`src/rtl/ser_link_pkg.sv`:
```
// Shared definitions for the 8:1 select-counter serial link.
// The transmitter and receiver both use bit_pos so that they order bits the same way.
package ser_link_pkg;

  localparam int unsigned WORD_W = 8;
  localparam int unsigned SEL_W  = 3;

  localparam logic [SEL_W-1:0] SEL_LAST = 3'd7;

  // Holding register for an assembled word and its valid flag
  typedef struct packed {
    logic [WORD_W-1:0] data;
    logic              valid;
  } word_t;

  // Maps a select value to a word bit position.
  // With lsb_first, select 0 lands in bit 0; otherwise select 0 lands in bit 7.
  function automatic logic [SEL_W-1:0] bit_pos(input logic [SEL_W-1:0] sel,
                                               input logic             lsb_first);
    return lsb_first ? sel : SEL_LAST - sel;
  endfunction

endpackage

```
`src/rtl/demux8_deser_if.sv`:
```
// Serial input and parallel output bundle for demux8_deser.
//   master : the link side, which drives din/din_valid/frame/dout_ready
//   slave  : the deserializer, which drives dout/dout_valid/sel/overrun
interface demux8_deser_if;
  import ser_link_pkg::*;

  logic              din;
  logic              din_valid;
  logic              frame;
  logic [WORD_W-1:0] dout;
  logic              dout_valid;
  logic              dout_ready;
  logic [SEL_W-1:0]  sel;
  logic              overrun;

  modport master (
    output din, din_valid, frame, dout_ready,
    input  dout, dout_valid, sel, overrun
  );

  modport slave (
    input  din, din_valid, frame, dout_ready,
    output dout, dout_valid, sel, overrun
  );

endinterface

```
`src/rtl/demux1_8.sv`:
```
// Combinational 1:8 demux.
//   din    : serial bit
//   en     : write strobe
//   sel    : target bit position
//   we_c   : one-hot write enable, all zero when en is low
//   data_c : din replicated across every position
module demux1_8
  import ser_link_pkg::*;
(
  input  logic              din,
  input  logic              en,
  input  logic [SEL_W-1:0]  sel,
  output logic [WORD_W-1:0] we_c,
  output logic [WORD_W-1:0] data_c
);

  // One-hot enable decode
  always_comb begin
    we_c = '0;
    if (en) begin
      we_c[sel] = 1'b1;
    end
  end

  assign data_c = {WORD_W{din}};

endmodule

```
`src/rtl/demux8_deser.sv`:
```
// Serial-to-parallel deserializer. It collects 8 bits, one per din_valid cycle, into a word.
// When the last bit arrives it presents the word with a valid/ready handshake.
//   clk, rst_n : clock, asynchronous active-low reset
//   bus        : slave side of demux8_deser_if
//                (din, din_valid, frame, dout_ready in; dout, dout_valid, sel, overrun out)
//   LSB_FIRST  : 1 = first bit goes to dout[0], 0 = first bit goes to dout[7]
module demux8_deser
  import ser_link_pkg::*;
#(
  parameter bit LSB_FIRST = 1'b1
)(
  input  logic           clk,
  input  logic           rst_n,
  demux8_deser_if.slave  bus
);

  logic [SEL_W-1:0]  sel_q, sel_d;
  logic [SEL_W-1:0]  eff_sel;
  logic [SEL_W-1:0]  pos;
  logic [WORD_W-1:0] part_q, part_d;
  logic [WORD_W-1:0] we;
  logic [WORD_W-1:0] wdata;
  logic [WORD_W-1:0] merged;
  word_t             out_q, out_d;
  logic              ovr_q, ovr_d;
  logic              complete;

  // frame forces alignment, so the current bit acts as select 0
  assign eff_sel = bus.frame ? '0 : sel_q;
  assign pos     = bit_pos(eff_sel, LSB_FIRST);

  demux1_8 u_demux (
    .din    (bus.din),
    .en     (bus.din_valid),
    .sel    (pos),
    .we_c   (we),
    .data_c (wdata)
  );

  // Next-state logic for the select counter, partial word and output register
  always_comb begin
    sel_d  = sel_q;
    part_d = part_q;
    out_d  = out_q;
    ovr_d  = 1'b0;

    complete = bus.din_valid && !bus.frame && (sel_q == SEL_LAST);
    // frame discards the partial word before the current bit is merged in
    merged   = ((bus.frame ? '0 : part_q) & ~we) | (wdata & we);

    if (bus.din_valid) begin
      sel_d  = eff_sel + SEL_W'(1);
      part_d = complete ? '0 : merged;
    end

    if (complete) begin
      out_d.data  = merged;
      out_d.valid = 1'b1;
      // A word is lost only when nothing consumes the old one at this edge
      ovr_d       = out_q.valid && !bus.dout_ready;
    end else if (bus.dout_ready) begin
      out_d.valid = 1'b0;
    end
  end

  // State registers
  always_ff @(posedge clk or negedge rst_n) begin
    if (!rst_n) begin
      sel_q  <= '0;
      part_q <= '0;
      out_q  <= '0;
      ovr_q  <= 1'b0;
    end else begin
      sel_q  <= sel_d;
      part_q <= part_d;
      out_q  <= out_d;
      ovr_q  <= ovr_d;
    end
  end

  assign bus.dout       = out_q.data;
  assign bus.dout_valid = out_q.valid;
  assign bus.sel        = sel_q;
  assign bus.overrun    = ovr_q;

endmodule

```
`src/flat_wrapper.sv`:
```
// flat-port wrapper written by rule: the top's interface ports become plain ports
module demux8_deser_flat import ser_link_pkg::*;
#(
  parameter bit LSB_FIRST = 1'b1
)
  (clk, rst_n, bus_din, bus_din_valid, bus_frame, bus_dout_ready, bus_dout, bus_dout_valid, bus_sel, bus_overrun);
  demux8_deser_if bus_i ();
  input  logic clk;
  input  logic rst_n;
  input wire logic [$bits(bus_i.din)-1:0] bus_din;
  input wire logic [$bits(bus_i.din_valid)-1:0] bus_din_valid;
  input wire logic [$bits(bus_i.frame)-1:0] bus_frame;
  input wire logic [$bits(bus_i.dout_ready)-1:0] bus_dout_ready;
  output wire logic [$bits(bus_i.dout)-1:0] bus_dout;
  output wire logic [$bits(bus_i.dout_valid)-1:0] bus_dout_valid;
  output wire logic [$bits(bus_i.sel)-1:0] bus_sel;
  output wire logic [$bits(bus_i.overrun)-1:0] bus_overrun;
  assign bus_i.din = bus_din;
  assign bus_i.din_valid = bus_din_valid;
  assign bus_i.frame = bus_frame;
  assign bus_i.dout_ready = bus_dout_ready;
  assign bus_dout = bus_i.dout;
  assign bus_dout_valid = bus_i.dout_valid;
  assign bus_sel = bus_i.sel;
  assign bus_overrun = bus_i.overrun;
  demux8_deser #(.LSB_FIRST(LSB_FIRST)) u_core (.clk(clk), .rst_n(rst_n), .bus(bus_i));
endmodule
```
`config.mk`:
```
export PLATFORM = asap7
export DESIGN_NAME = demux8_deser_flat
export DESIGN_NICKNAME = d
export VERILOG_FILES = /design/src/rtl/ser_link_pkg.sv /design/src/rtl/demux8_deser_if.sv /design/src/rtl/demux1_8.sv /design/src/rtl/demux8_deser.sv /design/src/flat_wrapper.sv
export SDC_FILE = /design/constraint.sdc
export NUM_CORES = 1
export LEC_CHECK = 0
export BUFFER_PORTS_ARGS = -buffer_cell BUFx2_ASAP7_75t_R
export CORE_UTILIZATION = 56
export CORNER = BC
export CTS_CLUSTER_SIZE = 20
export DETAILED_ROUTE_END_ITERATION = 10
export GPL_TIMING_DRIVEN = 0
export PLACE_DENSITY = 0.8
export SLEW_MARGIN = 30
export SYNTH_ARGS = -nofsm -noshare
export SYNTH_HDL_FRONTEND = slang
export SYNTH_SLANG_ARGS = --single-unit
export TNS_END_PERCENT = 30
```
`constraint.sdc`:
```
# times in ps, capacitances in fF
create_clock -name clk -period 200 [get_ports clk]
set_input_delay 10 -clock clk [delete_from_list [all_inputs] [get_ports clk]]
set_output_delay 10 -clock clk [all_outputs]
set_load 3 [all_outputs]
```
Word level (Yosys, flattened, before mapping)
Cells that the tools add are included.
{"block": "word_totals", "reg_bits": 21}
{"block": "classes", "add_sub_neg": 1, "order_cmp": 2, "n_eq_ne": 1, "muxes": 9, "bitwise": 4, "n_reduce_logical": 7}
{"operator": "$mux W8", "count": 3}
{"operator": "$and A8 B8 Y8", "count": 2}
{"operator": "$not A8 Y8", "count": 1}
{"operator": "$or A8 B8 Y8", "count": 1}
{"operator": "$logic_and A1 B1 Y1", "count": 4}
{"operator": "$lt A3 B4 Y1 const B", "count": 1}
{"operator": "$mux W1", "count": 4}
{"operator": "$add A3 B1 Y3 const B", "count": 1}
{"operator": "$demux W1 S3", "count": 1}
{"operator": "$eq A3 B3 Y1 const B", "count": 1}
{"operator": "$ge A3 B1 Y1 const B", "count": 1}
{"operator": "$mux W3", "count": 1}
{"operator": "$logic_not A1 Y1", "count": 2}
{"operator": "$reduce_bool A2 Y1", "count": 1}

Logic depth before layout (Yosys ltp)
{"block": "depth", "ltp_word": 10, "mapped_depth": 6, "depth_no_buf": 4}

Hierarchy
Synthesis repeated with hierarchy kept, for this count alone.
{"block": "hier_totals", "hier_cells": 130, "area_unflattened_um2": 18.356}
{"module": "demux8_deser", "instances": 1, "cells_per_inst": 110, "area_per_inst_um2": 16.636, "seq_area_each_um2": 7.961}
{"module": "demux1_8", "instances": 1, "cells_per_inst": 20, "area_per_inst_um2": 1.720, "seq_area_each_um2": 0.000}

Least setup slack after synthesis
No wires, ideal clock.
{"block": "synth_path", "path_type": "register to register", "start": "reg u_core.sel_q[0], in the netlist u_core.bus.sel[0]", "end": "reg u_core.out_q (netlist bit u_core.bus.dout[0])", "t_arrival_ps": 144.9, "t_required_ps": 185.4, "setup_slack_ps": 40.6, "stages_incl_launch_ff": 6, "synth_period_minus_slack_ps": 159.4, "cell_sequence": "DFFASRHQNx1 > OR2x2 > OR4x1 > BUFx6f > AO32x1 > INVx2"}
{"block": "synth_between", "elab_chain_cells": 9, "word_cells_on_any_way": 13, "cone_classes": "order compare (2); eq/ne (1); mux (4); bitwise (4); reduce/logical (2)"}
{"element": "from (decl)", "line": "demux8_deser.sv:17", "text": "logic [SEL_W-1:0] sel_q, sel_d;"}
{"element": "from (signal assigned)", "line": "demux8_deser.sv:74", "text": "sel_q <= sel_d;"}
{"element": "$mux W3", "line": "demux8_deser.sv:29", "text": "assign eff_sel = bus.frame ? '0 : sel_q;"}
{"element": "$lt A3 B4 Y1 (not written as such) or $ge A3 B1 Y1 (tied branches)", "line": "demux1_8.sv:21", "text": "we_c[sel] = 1'b1;"}
{"element": "$logic_and A1 B1 Y1 (not written as such)", "line": "demux1_8.sv:21"}
{"element": "$mux W1 (not written as such)", "line": "demux1_8.sv:21"}
{"element": "$demux W1 S3", "line": "demux1_8.sv:21"}
{"element": "$mux W8", "line": "demux1_8.sv:20", "text": "if (en) begin"}
{"element": "$not A8 Y8", "line": "demux8_deser.sv:49", "text": "merged = ((bus.frame ? '0 : part_q) & ~we) | (wdata & we);"}
{"element": "$and A8 B8 Y8", "line": "demux8_deser.sv:49"}
{"element": "$or A8 B8 Y8", "line": "demux8_deser.sv:49"}
{"element": "to (signal assigned)", "line": "demux8_deser.sv:76", "text": "out_q <= out_d;"}
{"element": "to (decl)", "line": "demux8_deser.sv:24", "text": "word_t out_q, out_d;"}
Parallel ways exist; a longest one is shown, timed or not.
A chain may end at the register's enable or synchronous reset.

Final worst setup path
{"block": "layout_path", "start": "reg u_core.sel_q[2], in the netlist u_core.bus.sel[2]", "end": "reg u_core.out_q (netlist bit u_core.bus.dout[0])"}
Same word-level chain as after synthesis.

==> metrics <==
r2r endpoint u_core.bus.dout[0]$_DFFE_PN0P_; Mapped Cells 112; HPWL Detailed 199 microns; clock buffer depth 2; CP Class register to register; P&R area growth vs syn 24.7%; Startpoint Class register; fmax 5880 MHz; DRT Pass-1 Iters 2; CTS tree done; DRT Wirelength 267 microns; Worst path max stage delay 54 ps; I/O pin count 19; Clk Latency, worst-skew pair 33 ps; synthesized area 15.5 sq um; fillers 161; worst path bufs/invs 2; clock skew 2.13 ps; ANT nets after route 0; maximum vdd drop 9.59 mV; Initial Util 57.8%; Worst Tran Pin Value 65.5 ps; final setup margin 30.0 ps; Setup crit end kind register; dpl ws 33.6 ps; row count 19; post-synthesis sequential area ratio 48.8%; Final Net Count 165; core area 26.9 sq um; DR iter-0 viols 8; Residual DRC 0; Worst Hold Class input pin to async pin; CTS Buf Count 3; maxcap violations 0; postcts setup bufs 0; Port Buf Inserts 16; RSZ-0062 raised after global routing no; vias in the first global route 1105; register bit total from synthesis 20; gp weighted congestion 0.486; Die ar. 52.8 sq um; gr ovfl total 0; Final Hold Viols 0; Critical Path AT 191 ps; critical path's slowest cell DFFASRHQNx1; H-tree levels 1; Unique masters post-synth 26; status completed; leakage power total 8.89 nW; CTS clk-pin slew, worst paths 22 ps; Pwr Density 21900 nW/um^2; Worst Path Required 221 ps; Final Cycle Share 85.0%; vias 1169; Tmin final 170 ps; Clock Tree Root BUFx2; largest net degree at the start of global routing 21; share of cells above drive strength 1 31.2%; syn_area_per_cell 0.139 sq um; Max Transition Viols Final 0; Syn. warnings 1; Worst R2R Setup Slack 30 ps; DR vias/cell 5.99; first-pass GRT wire length 475 microns; ant diodes 0; area occupied by registers 7.58 sq um; r2r startpoint u_core.bus.sel[2]$_DFFE_PN0P_; Critical path origin u_core.bus.sel[2]$_DFFE_PN0P_; chip height 7.27 microns; Final setup viols 0; Multi-input gate area 5.99 sq um; # clock sinks 20; CP cell instances OR2x2 > OR4x1 > BUFx6f > AO32x1 > INVx2; Worst Reg-to-Reg Cells 5; Post-Route Setup TNS 0 ps; CP max FO 9; Die X 7.27 microns; CP top delay family simple AND/OR/NAND/NOR gates; average wire per standard cell 1.37 microns; Overall Global Routing Usage 6.99%; Slew headroom 79.5%
-- cells in the mapped netlist --
cell type    count  share of area (%)
AND2x2           5                2.8
BUFx2            2               0.94
AO21x1          14                7.9
DFFASRHQNx1     20                 49
BUFx3            4                2.3
AND5x1           8                6.0
INVx3            1               0.47
NOR3x1           1                1.0
TIEHIx1          1               0.28
NAND2x1          1               0.56
OAI21x1          7                5.3
INVx2            3                1.1
OR3x1            2                1.1
AND3x1           1               0.56
AOI21x1          1               0.75
AND4x1           5                3.3
OR2x2            2                1.1
OA211x2          1               0.75
AO32x1           2                1.5
AO21x2           1               0.66
AO22x1           1               0.85
BUFx6f           2                1.9
OR4x1            3                2.0
INVx1           20                5.6
NOR2x1           2                1.1
OA21x2           2                1.3
-- worst max-delay path by stage --
stage,cells after the start,slack [ps],end
global placement,5,33,u_core.bus.dout[0]$_DFFE_PN0P_
global route,5,26,u_core.bus.dout[0]$_DFFE_PN0P_
finish,5,30,u_core.bus.dout[0]$_DFFE_PN0P_
detailed placement,5,34,u_core.bus.dout[0]$_DFFE_PN0P_
floorplan,5,41,u_core.bus.dout[0]$_DFFE_PN0P_
CTS,5,29,u_core.bus.dout[0]$_DFFE_PN0P_
-- registers in the layout, indices dropped and copies added, names as in the netlist --
name,flops
u_core.part_q,7
u_core.bus.overrun,1
u_core.bus.dout_valid,1
u_core.bus.dout,8
u_core.bus.sel,3
-- report_power, final --
group	switching (mW)	leakage [nW]	internal (mW)
sequential	0.0214	2.14	0.150
clock	0.0416	0.130	0.0206
combinational	0.109	6.62	0.0808
-- cell families after synthesis --
group	count (synthesis)	share of synthesized area (%)
other	1	0.282
buffers and inverters	32	12.3
DFF	20	48.8
and+or+nand+nor	30	19.6
AOI/OAI and AO/OA	29	19.0
-- layout by cell type (no fill, tap or decap), types with 4 or more instances in the layout --
master,instances
AND5x1,8
AO21x1,14
BUFx3,4
DFFASRHQNx1,20
AND2x2,5
OAI21x1,7
INVx1,20
BUFx2,28
TIEHIx1,20
AND4x1,5
-- metrics by stage --
step           util, %  cell area, sq um  power (mW)  hold WS (ps)  std cells
6_report          72.1              19.4       0.423          3.62        195
5_1_grt           72.1              19.4       0.440          2.68        195
4_1_cts           72.1              19.4       0.425          3.51        195
3_5_place_dp      69.3              18.6       0.362          19.0        185
3_3_place_gp      69.3              18.6       0.359          18.3        185
2_1_floorplan        -              16.4       0.317         -6.90        131
-- what timing repair did --
| item | in CTS | in global routing |
|---|---|---|
| resized for setup | 0 | 0 |
| endpoints found under the hold margin | 27 | 0 |
| setup endpoints to repair | 0 | 0 |
| hold buffers | 7 | 0 |
-- worst min-delay path: cells and delay by family --
kind | cells | cell delay [ps]
buffers and inverters | 3 | 52
-- final cells by class --
cell class / count / area share, %
multi-input cells: 59 / 30.9
plain buffers: 8 / 4.07
flip-flops and latches: 20 / 39.2
tie cells: 20 / 4.52
clock buffers: 3 / 1.13
well taps: 38 / 5.72
repair buffers: 23 / 8.66
inverters: 24 / 5.80
-- per-layer routing --
layer	track usage (%)	routed length (microns)	share of wire (%)
M4	2.11	30	11
M7	0	0	0
M6	0	0	0
M5	2.99	13	4.9
M2	15.7	94	35
M3	13.7	129	48
No activity file was read; power rests on OpenSTA's default activity.
